### src/rtl/sensor_read_sched.sv
// sensor_read_sched
//
// Round-robin read scheduler for three motion sensors (accelerometer,
// gyroscope, magnetometer). When idle it picks one requesting source, issues a
// one-cycle read pulse that clears the source's sticky ready flag, and
// presents the captured 48-bit sample to the filter until the filter
// acknowledges it. If the filter does not acknowledge within TIMEOUT_CYCLES
// cycles, the sample is dropped. A drop pulses timeout_err and increments a
// saturating drop counter.
//
// Parameters
//   TIMEOUT_CYCLES  1..255  PRESENT cycles allowed before the sample is dropped
//
// Ports
//   clk            in   system clock, rising edge
//   n_rst          in   asynchronous active-low reset
//   acc_ready      in   sticky ready flag, accelerometer
//   gyro_ready     in   sticky ready flag, gyroscope
//   mag_ready      in   sticky ready flag, magnetometer
//   acc_data       in   [47:0] accelerometer sample (3 x 16 bit)
//   gyro_data      in   [47:0] gyroscope sample
//   mag_data       in   [47:0] magnetometer sample
//   src_en         in   [2:0] per-source enable {mag, gyro, acc}
//   sample_ack     in   filter accepts the presented sample
//   acc_read       out  one-cycle pulse, clears acc_ready
//   gyro_read      out  one-cycle pulse, clears gyro_ready
//   mag_read       out  one-cycle pulse, clears mag_ready
//   sample_data    out  [47:0] captured sample
//   sample_src     out  [1:0] 0 acc, 1 gyro, 2 mag
//   sample_valid   out  sample_data / sample_src are valid
//   timeout_err    out  one-cycle pulse after a sample was dropped
//   drop_count     out  [7:0] saturating count of dropped samples
//   busy           out  scheduler is presenting a sample
//
// States
//   state    | meaning
//   ---------+-----------------------------------------------------------
//   IDLE     | waiting for an enabled ready flag; arbitration happens here
//   PRESENT  | sample held on sample_data, waiting for ack or timeout

module sensor_read_sched #(
  parameter int unsigned TIMEOUT_CYCLES = 255
) (
  input  logic        clk,
  input  logic        n_rst,
  input  logic        acc_ready,
  input  logic        gyro_ready,
  input  logic        mag_ready,
  input  logic [47:0] acc_data,
  input  logic [47:0] gyro_data,
  input  logic [47:0] mag_data,
  input  logic [2:0]  src_en,
  input  logic        sample_ack,
  output logic        acc_read,
  output logic        gyro_read,
  output logic        mag_read,
  output logic [47:0] sample_data,
  output logic [1:0]  sample_src,
  output logic        sample_valid,
  output logic        timeout_err,
  output logic [7:0]  drop_count,
  output logic        busy
);

  typedef enum logic {
    S_IDLE    = 1'b0,
    S_PRESENT = 1'b1
  } state_t;

  localparam logic [1:0] SRC_ACC  = 2'd0;
  localparam logic [1:0] SRC_GYRO = 2'd1;
  localparam logic [1:0] SRC_MAG  = 2'd2;

  // Terminal count: the counter starts at 0 in the first PRESENT cycle, so
  // reaching TIMEOUT_CYCLES-1 without ack means TIMEOUT_CYCLES cycles have
  // elapsed.
  localparam logic [7:0] TMO_LAST = 8'(TIMEOUT_CYCLES - 1);

  state_t      state;
  state_t      next_state;

  logic [1:0]  last_src;
  logic [7:0]  tmo_cnt;
  logic [2:0]  read_vec;

  logic [2:0]  req;
  logic        win_found;
  logic [1:0]  win_src;
  logic [47:0] win_data;
  logic [2:0]  win_onehot;

  logic        do_grant;
  logic        do_drop;

  // --------------------------------------------------------------------------
  // Round-robin arbitration. The search starts at the source after last_src
  // and wraps mag -> acc. last_src never holds 3; if it ever did, it is
  // treated like mag so that acc is searched first.
  // --------------------------------------------------------------------------
  assign req       = {mag_ready, gyro_ready, acc_ready} & src_en;
  assign win_found = |req;

  always_comb begin
    win_src = SRC_ACC;
    case (last_src)
      SRC_ACC: begin
        if (req[1])      win_src = SRC_GYRO;
        else if (req[2]) win_src = SRC_MAG;
        else             win_src = SRC_ACC;
      end
      SRC_GYRO: begin
        if (req[2])      win_src = SRC_MAG;
        else if (req[0]) win_src = SRC_ACC;
        else             win_src = SRC_GYRO;
      end
      default: begin
        if (req[0])      win_src = SRC_ACC;
        else if (req[1]) win_src = SRC_GYRO;
        else             win_src = SRC_MAG;
      end
    endcase
  end

  always_comb begin
    win_data   = mag_data;
    win_onehot = 3'b100;
    case (win_src)
      SRC_ACC: begin
        win_data   = acc_data;
        win_onehot = 3'b001;
      end
      SRC_GYRO: begin
        win_data   = gyro_data;
        win_onehot = 3'b010;
      end
      default: begin
        win_data   = mag_data;
        win_onehot = 3'b100;
      end
    endcase
  end

  // --------------------------------------------------------------------------
  // FSM
  // --------------------------------------------------------------------------
  always_ff @(posedge clk or negedge n_rst) begin
    if (!n_rst) begin
      state <= S_IDLE;
    end else begin
      state <= next_state;
    end
  end

  always_comb begin
    next_state = state;
    do_grant   = 1'b0;
    do_drop    = 1'b0;
    case (state)
      S_IDLE: begin
        if (win_found) begin
          do_grant   = 1'b1;
          next_state = S_PRESENT;
        end
      end
      S_PRESENT: begin
        // Ack takes priority over a simultaneous timeout.
        if (sample_ack) begin
          next_state = S_IDLE;
        end else if (tmo_cnt == TMO_LAST) begin
          do_drop    = 1'b1;
          next_state = S_IDLE;
        end
      end
      default: begin
        next_state = S_IDLE;
      end
    endcase
  end

  // --------------------------------------------------------------------------
  // Datapath: capture, read pulse, timeout counter, drop accounting.
  // The read pulse is registered off the grant so it lands in the first
  // PRESENT cycle, while sample_valid is already high.
  // --------------------------------------------------------------------------
  always_ff @(posedge clk or negedge n_rst) begin
    if (!n_rst) begin
      sample_data <= '0;
      sample_src  <= SRC_ACC;
      last_src    <= SRC_MAG;
      tmo_cnt     <= '0;
      read_vec    <= '0;
      timeout_err <= 1'b0;
      drop_count  <= '0;
    end else begin
      read_vec    <= do_grant ? win_onehot : 3'b000;
      timeout_err <= do_drop;

      if (do_grant) begin
        sample_data <= win_data;
        sample_src  <= win_src;
        last_src    <= win_src;
        tmo_cnt     <= '0;
      end else if (state == S_PRESENT && !sample_ack && !do_drop) begin
        tmo_cnt <= tmo_cnt + 8'd1;
      end

      if (do_drop && drop_count != 8'hFF) begin
        drop_count <= drop_count + 8'd1;
      end
    end
  end

  assign acc_read     = read_vec[0];
  assign gyro_read    = read_vec[1];
  assign mag_read     = read_vec[2];
  assign sample_valid = (state == S_PRESENT);
  assign busy         = (state == S_PRESENT);

endmodule

### config.mk
export PLATFORM = ihp-sg13g2
export DESIGN_NAME = sensor_read_sched
export DESIGN_NICKNAME = d
export VERILOG_FILES = /design/src/rtl/sensor_read_sched.sv
export SDC_FILE = /design/constraint.sdc
export NUM_CORES = 1
export LEC_CHECK = 0
export CORE_UTILIZATION = 55
export DETAILED_ROUTE_END_ITERATION = 8
export DONT_BUFFER_PORTS = 1
export PLACE_DENSITY = 0.78
export SYNTH_ARGS = -nofsm -noshare
export SYNTH_HDL_FRONTEND = slang
export SYNTH_SLANG_ARGS = --single-unit
### constraint.sdc
create_clock -name clk -period 1.16 [get_ports clk]
set_input_delay 0.116 -clock clk [delete_from_list [all_inputs] [get_ports clk]]
set_output_delay 0.116 -clock clk [all_outputs]
set_load 0.01 [all_outputs]
== Yosys cells after proc, flatten, opt, wreduce, memory -nomap -nowiden ==
Cells that the tools add are included.

* Input port bits: 153
* Flip-flop bits (word level): 73
* Output and inout bits: 64

* Equality and inequality tests: 4
* $add $sub $neg: 2
* Bitwise operators: 2
* Muxes and demuxes: 20
* Reductions and logical operators: 9

{| class="wikitable"
|+ Operators with widths
! operator !! count
|-
| case mux 48 bit (2 select lines) || 1
|-
| adder 8 x 1 -> 8 bit (second input constant) || 2
|-
| 2-to-1 mux 8 bit || 2
|-
| 2-to-1 mux 2 bit || 5
|-
| equality test 8 bit (second input constant) || 1
|-
| 2-to-1 mux 1 bit || 8
|-
| != test 8 bit (second input constant) || 1
|-
| case mux 3 bit (2 select lines) || 1
|-
| equality test 2 x 1 -> 1 bit (second input constant) || 2
|-
| logical NOT 2 bit || 2
|-
| case mux 2 bit (2 select lines) || 1
|-
| bitwise AND 3 bit || 1
|-
| logical AND 1 bit || 3
|-
| 2-to-1 mux 3 bit || 1
|-
| OR reduction 3 bit || 1
|-
| logical NOT 1 bit || 2
|-
| case mux 1 bit (2 select lines) || 1
|-
| nonzero test 2 bit || 1
|-
| NOT 1 bit || 1
|}

== Logic depth before layout (Yosys ltp) ==
Gate-level depths: netlist of run 1.

* Word-level depth: 8
* Mapped depth: 8

== Worst setup path after synthesis of run 1 ==
No wires, ideal clock.

* Kind: register to register
* Start: register state, in the netlist busy
* End: register drop_count[6]
* Setup slack: -35 ps
* Data arrival time: 1073 ps
* Period minus slack after synthesis: 1195 ps
* Path buffers: 0
* Library setup time: 122 ps
* Stages on the path, launching flop included: 6
* Cells stage by stage: dfrbpq_1 nand3b_1 nor4_2 nand2_1 nor2_1 mux2_1

* Cells in the longest elaborated chain, start to end: 2

{| class="wikitable"
|+ RTL lines
! what !! line !! RTL
|-
| from (decl) || 79 || <nowiki>state_t state;</nowiki>
|-
| from (signal assigned) || 150 || <nowiki>state <= next_state;</nowiki>
|-
| 2-to-1 mux 1 bit || 158 || <nowiki>case (state)</nowiki>
|-
| named net do_drop || 93 || <nowiki>logic do_drop;</nowiki>
|-
| logical AND 1 bit || 207 || <nowiki>if (do_drop && drop_count != 8'hFF) begin</nowiki>
|-
| to (signal assigned) || 208 || <nowiki>drop_count <= drop_count + 8'd1;</nowiki>
|-
| to (decl) || 61 || <nowiki>output logic [7:0] drop_count,</nowiki>
|}

The timed path passes the listed nets, and every way through them passes these cells.
A chain may end at the register's enable or synchronous reset.

== Worst setup path in the final report of run 1 ==
* Start: register last_src[1]
* End: register sample_data[17]

* Cells in the longest elaborated chain, start to end: 4

{| class="wikitable"
|+ RTL lines
! what !! line !! RTL
|-
| from (decl) || 82 || <nowiki>logic [1:0] last_src;</nowiki>
|-
| from (signal assigned) || 201 || <nowiki>last_src <= win_src;</nowiki>
|-
| equality test 2 x 1 -> 1 bit or logical NOT 2 bit (tied branches) || 105 || <nowiki>case (last_src)</nowiki>
|-
| case mux 2 bit (2 select lines) * || 105 ||
|-
| equality test 2 x 1 -> 1 bit or logical NOT 2 bit (tied branches) || 127 || <nowiki>case (win_src)</nowiki>
|-
| case mux 48 bit (2 select lines) * || 127 ||
|-
| to (signal assigned) || 199 || <nowiki>sample_data <= win_data;</nowiki>
|-
| to (decl) || 57 || <nowiki>output logic [47:0] sample_data,</nowiki>
|}

Every way passes the cells marked *; elsewhere a longest branch is shown, timed or not.

==> metrics, run 1 <==
Post-synth top cells a22oi_1, dfrbpq_1, nand2_1; DR iter-0 viols 618; num ports 217; status complete, but fails checks; Final setup viols 45; r2r setup slk -0.12 ns; P_int 6.770 mW; NumNets Final 686; syn_nets 484; Worst Tran Pin Value 0.2756 ns; post-synthesis instance total 331; Initial Util 56.65%; CTS clk-pin slew, worst paths 0.03 ns; top cells by area, synth dfrbpq_1, a22oi_1, nand2_1; share of layout cells above drive strength 1 12.80%; CP endpoint kind register; GPL Wtd Cong 0.6144; hold_ws -0.1168 ns; Most used DFF post-synth dfrbpq_1; Leak 195.2 nW; crit share post-route 110.1%; FF-to-FF Start last_src[1]; global-route wire length before repair 27390 um; Sink Count 72; Slew HR 89.01%; peak supply drop 10240 uV; register bit total from synthesis 72; clock network power share 19.4%; site row count 27; Period minus WS final 1.277 ns; DRC 0; placed cell count 348; crit path capture sample_data[17]; fin util 90.32%; DRT antenna net count 0; Well Taps 0; CTS tree done; cell area after layout 9602 um2; Comb pwr share 22.6%; Netlist cell types 26; failing checks negative hold slack, max-fanout violations, negative setup slack; H-tree depth 4; most frequent cell after synthesis a22oi_1; post-synthesis sequential area ratio 58.61%; Synth Warn # 1; Crit. Startpoint last_src[1]; drt first pass iters 5; die height 139.6 um; antenna violations before repair 0; PwrDens 956.2 nW/um2; Pins Over Slew Limit 0; critical path class register to register; core area 10630 um2; P_sw 2.412 mW; switch share 26.27%; final hold vios 73; vias in the first global route 3403; setup ws final -0.1174 ns; crit-path max FO 8; via/cell ratio 7.642; RSZ-0062 raised after global routing true; HPWL after detailed placement 11590 um; Setup TNS -1.525 ns; reg2reg end sample_data[17]; DR WL/cell 43.82 um; Max Cap Viol 0; grt total ovfl 0; vias 4119; Peak Freq 0.7829 GHz; pin count of the biggest net entering global routing 73; Mapped Area 6022 um2; post-synth top area share 58.61%; clock latency on the worst-skew pair 0.33 ns; cell taking the most area after synthesis dfrbpq_1; Placed Area 6291 um2; Hold Path Class input pin to async pin; Worst EP arrival 1.48 ns; CTS Buffer Depth 2; area growth from synthesis to final layout 59.45%; final wirelength 23620 um; sequential share of power 58.0%; Global Route Usage Sum 13.06%; Critical Path RT 1.36 ns; Mapped Avg Cell Area 18.19 um2; R2R depth 7; Buffers on Ports 0; TritonCTS buffer count 17; Setup Skew 0.006040 ns; root buf cell buf_4; CP Launch Type register; full die area 19500 um2; DIE WIDTH 139.6 um; max-fanout violation count 1; Finished Layout Cells 539; ant diodes 0
[cell type report]
cell class | count | area [um2]
clock buffer | 17 | 391.9
timing repair buffer | 208 | 3304
sequential | 72 | 3534
clock inverter | 8 | 43.55
inverter | 6 | 32.66
fill | 223 | 1029
multi-input combinational | 228 | 2295
[metal layers]
layer	vias up	track usage, %	routed length (um)
Metal2	2012	34.83	11840
Metal3	404	17.41	8593
Metal1	1694	-	-
Metal5	-	0	56
Metal4	9	2.563	3128
[stage by stage]
step                      power, mW  setup WS (ns)
after floorplan               5.918        0.02076
after global placement        6.438       -0.06983
after detailed placement      6.483       -0.08092
after CTS                     8.449      0.0006493
after global routing          9.492        -0.1662
final                         9.181        -0.1174
[power groups by stage]
| stage | registers, mW | logic [mW] | clock network, mW |
|---|---|---|---|
| 2_1_floorplan | 5.06 | 0.862 | 0 |
| 3_3_place_gp | 5.27 | 1.16 | 0 |
| 3_5_place_dp | 5.26 | 1.22 | 0 |
| 4_1_cts | 5.26 | 1.45 | 1.74 |
| 5_1_grt | 5.39 | 2.20 | 1.90 |
| 6_report | 5.32 | 2.08 | 1.78 |
[worst max-delay path, stage by stage, from the launching register on]
cell	delay (ns)
dfrbpq_2	0.22
and3_1	0.15
a21o_1	0.16
nor2b_2	0.17
buf_8	0.11
buf_2	0.12
a22oi_1	0.12
nand2_1	0.09
[worst min-delay path by stage]
stage,to,slack [ns]
2_1_floorplan,drop_count[0],0.21
3_3_place_gp,sample_data[7],0.24
3_5_place_dp,sample_data[33],0.24
4_1_cts,sample_data[7],-0.1
5_1_grt,sample_data[7],-0.12
6_report,sample_data[7],-0.12
[flip-flops by register name, indices dropped and copies added, names as in the netlist]
register and count:
tmo_cnt 8, sample_src 2, read_vec 3, busy 1, drop_count 8, timeout_err 1
last_src 1, sample_data 48
[kinds of logic (layout without fill, tap and decap cells)]
group / count (synthesis) / after routing / synth area share (%)
simple gates: 104 / 104 / 14.29
flops: 72 / 72 / 58.61
compound gates: 112 / 112 / 20.29
mux: 4 / 4 / 1.206
buf+inv: 31 / 239 / 3.678
xor+xnor: 8 / 8 / 1.929
[placed cells by master, fill, tap and decap left out, types with 12 or more instances in the layout]
cell           instances
a22oi_1               97
buf_2                 17
nor2_1                12
buf_1                 24
buf_8                 31
dlygate4sd3_1        144
dfrbpq_1              68
inv_1                 14
nand2_1               59
[timing repair]
item,4_1_cts,5_1_grt
hold endpoints to repair,122,116
hold buffers,101,43
setup buffers,5,17
setup endpoints to repair,46,53
pin swaps,1,36
gates resized for setup,7,39
No activity file was read; power rests on OpenSTA's default activity.
==> inputs of run 2 (changes only) <==
--- a/config.mk
+++ b/config.mk
@@ -5,6 +5,7 @@
 export SDC_FILE = /design/constraint.sdc
 export NUM_CORES = 1
 export LEC_CHECK = 0
+export CORE_MARGIN = 22
 export CORE_UTILIZATION = 55
 export DETAILED_ROUTE_END_ITERATION = 8
 export DONT_BUFFER_PORTS = 1
==> run 2 against run 1 <==
The run still ends with negative hold slack, max-fanout violations, negative setup slack unresolved. Core utilization is 1.2 points lower. Count of clock-buffer cells in the layout is the same. Sequential share of layout area up 0.47 points. Total power increased by 0.16%. Global-route usage shrank 0.41 points. First-iteration DRC count down 11%. Wire length increased by 6.9%. Maximum frequency is 0.11% higher. Sequential cell count unchanged. Worst hold slack got worse by 0.0065 ns. Setup slack gained 0.0015 ns. Critical path type unchanged. Critical endpoint is now sample_data[24].
==> metrics, run 2 (synthesized netlist as in run 1, its figures left out) <==
H-tree depth 4; max-fanout violation count 1; global-route wire length before repair 29170 um; ant diodes 0; max reg flops 48; Initial Util 56.65%; pin count of the biggest net entering global routing 73; DRC 0; clock latency on the worst-skew pair 0.34 ns; Leak 188.4 nW; Global Route Usage Sum 12.65%; Max Cap Viol 0; Well Taps 0; GPL Wtd Cong 0.6199; Power Total 9.196 mW; Max Used Layer Metal5; Worst EP arrival 1.48 ns; CTS clk-pin slew, worst paths 0.04 ns; crit share post-route 110.0%; CP most frequent cell buf_4; Finished Layout Cells 533; Buf+Inv Stages, Crit Path 2; placed cell count 351; Peak Freq 0.7838 GHz; TritonCTS buffer count 17; CTS tree done; largest reg by FF count sample_data; area growth from synthesis to final layout 57.34%; Comb pwr share 22.0%; clock network power share 19.8%; Slowest Stage Delay on Critical Path 0.22 ns; Critical Path RT 1.37 ns; hold_ws -0.1233 ns; delay-heaviest family, CP simple AND/OR/NAND/NOR gates; dpl ws -0.09590 ns; Pins Over Slew Limit 0; Hold Path Class input pin to async pin; Period minus WS final 1.276 ns; critical path cell sequence and3_1, a21o_1, nor2b_2, buf_4, buf_4, a22oi_1, nand2_1; crit-path max FO 8; Buffers on Ports 0; share of layout cells above drive strength 1 11.44%; switch share 27.00%; PwrDens 970.5 nW/um2; die height 148.6 um; site row count 27; most common cell after layout, fill and taps aside dlygate4sd3_1; P_sw 2.483 mW; DR WL Metal4 4063 um; RSZ-0062 raised after global routing true; CP Launch Type register; sequential share of power 58.2%; final hold vios 73; commonest non-fill, non-tap cells in the layout dlygate4sd3_1, a22oi_1, dfrbpq_1, nand2_1, buf_8; CTS Buffer Depth 2; failing checks negative hold slack, max-fanout violations, negative setup slack; num ports 217; NumNets Final 680; fin util 89.13%; Sink Count 72; critical path class register to register; vias 4145; Metal3 routed WL 8786 um; wl on Metal2 12340 um; DR iter-0 viols 550; vias in the first global route 3463; Worst Tran Pin Value 0.2740 ns; Final setup viols 46; root buf cell buf_4; antenna violations before repair 0; grt total ovfl 0; status complete, but fails checks; setup ws final -0.1159 ns; core area 10630 um2; DR WL/cell 47.36 um; Largest regs sample_data (48), drop_count (8), tmo_cnt (8); Critical-path top delay cell dfrbpq_2; HPWL after detailed placement 12810 um; via/cell ratio 7.777; peak supply drop 11410 uV; Slew HR 89.07%; P_int 6.712 mW; CP endpoint kind register; drt first pass iters 5; Setup Skew 0.005277 ns; final wirelength 25240 um; DIE WIDTH 148.6 um; DRT antenna net count 0; full die area 22090 um2
## run 2: area by class of cell
type	count	area (um2)
Timing Repair Buffer	202	3175
Inverter	6	32.66
Clock buffer	17	391.9
Sequential cell	72	3533
Multi-Input combinational cell	228	2299
Fill cell	288	1156
Clock inverter	8	43.55
## run 2: path summary, 6_finish.rpt
path | slack [ns] | cells past startpoint | end | from
setup / recovery | -0.12 | 7 | sample_data[24] | last_src[1]
setup reg to reg | -0.12 | 7 | sample_data[24] | last_src[1]
min in group clk | -0.07 | 2 | sample_data[19] | gyro_data[19]
max in group asynchronous | 1.23 | 0 | sample_data[21] | n_rst
hold reg to reg | 0.32 | 2 | tmo_cnt[0] | busy
hold / removal | -0.12 | 0 | sample_data[6] | n_rst
## run 2: power by group through the flow
stage	clock, mW	combinational (mW)	sequential (mW)
2_1_floorplan	0	0.862	5.06
3_5_place_dp	0	1.29	5.29
5_1_grt	1.91	2.14	5.41
4_1_cts	1.75	1.51	5.28
6_report	1.82	2.03	5.35
3_3_place_gp	0	1.23	5.29
## run 2: worst register-to-register path, stage by stage, from the launching register on
cell and delay, ns:
dfrbpq_2 0.22, and3_1 0.15, a21o_1 0.15, nor2b_2 0.15
buf_4 0.15, buf_4 0.14, a22oi_1 0.09, nand2_1 0.10
## run 2: per-layer routing
metal	vias up	GRT usage [%]
Metal5	-	0
Metal4	15	1.124
Metal3	459	15.60
Metal2	1991	36.73
Metal1	1680	-
## run 2: through the flow
step | instance area [um2] | setup TNS (ns)
final | 9475 | -2.364
after global routing | 9475 | -5.130
after CTS | 8502 | 0
after detailed placement | 6376 | -1.876
after global placement | 6376 | -0.7584
after floorplan | 6024 | 0
## run 2: what timing repair did
action,in CTS,in global routing
endpoints found under the setup margin,34,55
gates resized for setup,10,32
pin swaps,4,41
setup buffers,3,11
hold endpoints to repair,122,115
hold buffers,101,42
==> inputs of run 3 (changes only) <==
--- a/config.mk
+++ b/config.mk
@@ -6,10 +6,10 @@
 export NUM_CORES = 1
 export LEC_CHECK = 0
 export CORE_MARGIN = 22
-export CORE_UTILIZATION = 55
+export CORE_UTILIZATION = 61
 export DETAILED_ROUTE_END_ITERATION = 8
 export DONT_BUFFER_PORTS = 1
-export PLACE_DENSITY = 0.78
+export PLACE_DENSITY = 0.82
 export SYNTH_ARGS = -nofsm -noshare
 export SYNTH_HDL_FRONTEND = slang
 export SYNTH_SLANG_ARGS = --single-unit
==> constraint.sdc (replaced) <==
create_clock -name clk -period 1.43 [get_ports clk]
set_input_delay 0.143 -clock clk [delete_from_list [all_inputs] [get_ports clk]]
set_output_delay 0.143 -clock clk [all_outputs]
set_load 0.01 [all_outputs]
==> run 3 against run 2 <==
The flow finishes with violations (max-fanout violations, negative setup slack). Critical path depth up 1. Core utilization grew 5.1 points. Global-route usage up 0.59 points. Wire length rose by 4.7%. Sequential share of layout area increased by 1.3 points. Final cell count is 2.6% lower. Die area is 7.0% lower. Clock power shrank 18%. Count of clock-buffer cells in the layout stayed put. Sequential power shrank 18%. Critical path type unchanged. Critical endpoint is now sample_data[2].
==> metrics, run 3 (synthesized netlist as in run 1, its figures left out) <==
H-tree depth 4; antenna violations before repair 0; fill count 146; Power Total 7.409 mW; Setup Skew 0.009471 ns; CTS clk-pin slew, worst paths 0.03 ns; PwrDens 809.1 nW/um2; Global Route Usage Sum 13.24%; NumNets Final 666; Max Cap Viol 0; fin util 94.23%; TritonCTS buffer count 17; Pins Over Slew Limit 0; DR WL/cell 50.94 um; peak supply drop 12240 uV; full die area 20550 um2; Well Taps 0; die height 143.4 um; critical path class register to register; drt first pass iters 5; CP endpoint kind register; max-fanout violation count 3; Slew HR 84.39%; cell area after layout 9157 um2; core area 9718 um2; Largest regs sample_data (48), drop_count (8), tmo_cnt (8); grt total ovfl 0; CTS Buffer Depth 2; largest reg by FF count sample_data; final wirelength 26440 um; GPL Wtd Cong 0.6335; most common cell after layout, fill and taps aside dlygate4sd3_1; DIE WIDTH 143.4 um; CTS tree done; pin count of the biggest net entering global routing 73; area growth from synthesis to final layout 52.06%; via/cell ratio 8.401; final hold vios 0; num ports 217; global-route wire length before repair 27860 um; Period minus WS final 1.641 ns; crit share post-route 114.8%; share of layout cells above drive strength 1 8.092%; root buf cell buf_4; hold_ws 0.04598 ns; Peak Freq 0.6093 GHz; site row count 26; max reg flops 48; Final setup viols 26; Critical Path RT 1.64 ns; setup ws final -0.2113 ns; Sink Count 72; CP Launch Type register; DR iter-0 viols 799; failing checks max-fanout violations, negative setup slack; Placed Area 6211 um2; commonest non-fill, non-tap cells in the layout dlygate4sd3_1, a22oi_1, dfrbpq_1, nand2_1, buf_8; DRC 0; HPWL after detailed placement 12270 um; Buffers on Ports 0; Worst EP arrival 1.85 ns; Worst Tran Pin Value 0.3914 ns; Hold Path Class input pin to async pin; DRT antenna net count 0; ant diodes 0; vias in the first global route 3316; clock latency on the worst-skew pair 0.34 ns; Initial Util 61.97%; crit-path max FO 8; Setup TNS -1.312 ns; vias 4360; Leak 160.4 nW; status complete, but fails checks
==> run 3: layer usage <==
layer   wire, um  global-route usage (%)  up-vias  share of wire, %
Metal5       244                       0        -              0.92
Metal4      5021                   1.241       36                19
Metal3      9368                   16.05      524                35
Metal2     11810                   38.89     2142                45
Metal1         -                       -     1658                 -
==> run 3: critical path, cell delays in order, from the launching register on <==
cell and delay, ns:
dfrbpq_2 0.23, nand3b_1 0.18, a21o_1 0.20, nor4_2 0.20
buf_2 0.16, buf_8 0.10, buf_1 0.16, a22oi_1 0.20
nand2_1 0.07
==> run 3: final cells by class <==
type                            instances  area (um2)  share of cell area, %
Clock inverter                          8       43.55                 0.4755
Multi-Input combinational cell        228        2277                  24.87
Sequential cell                        72        3529                  38.54
Inverter                                6       32.66                 0.3566
Timing Repair Buffer                  188        2883                  31.48
Clock buffer                           17       391.9                  4.280
==> run 3: what timing repair did <==
| action | CTS | global route |
|---|---|---|
| setup endpoints to repair | 0 | 38 |
| hold buffers | 101 | 46 |
| setup buffers | 0 | 8 |
| gates resized for setup | 0 | 9 |
| hold endpoints to repair | 117 | 57 |
==> run 3: final timing paths <==
| check | startpoint | end | slack, ns | cells past startpoint |
|---|---|---|---|---|
| setup / recovery | sample_src[0] | sample_data[2] | -0.21 | 8 |
| hold / removal | n_rst | sample_data[0] | 0.05 | 1 |
| setup reg to reg | sample_src[0] | sample_data[2] | -0.21 | 8 |
| hold reg to reg | tmo_cnt[1] | tmo_cnt[1] | 0.33 | 2 |
| max in group asynchronous | n_rst | sample_data[5] | 0.77 | 1 |
| min in group clk | sample_ack | tmo_cnt[0] | 0.10 | 3 |
==> run 3: report_power, final <==
group / internal (mW) / switching [mW]
combinational: 0.721 / 0.823
sequential: 3.73 / 0.644
clock: 0.860 / 0.627
==> run 3: through the flow <==
step	setup slack, ns	std cells
after floorplan	0.2352	331
after global placement	0.06993	339
after detailed placement	0.01485	339
after CTS	0.02648	465
after global routing	-0.2357	519
final	-0.2113	519
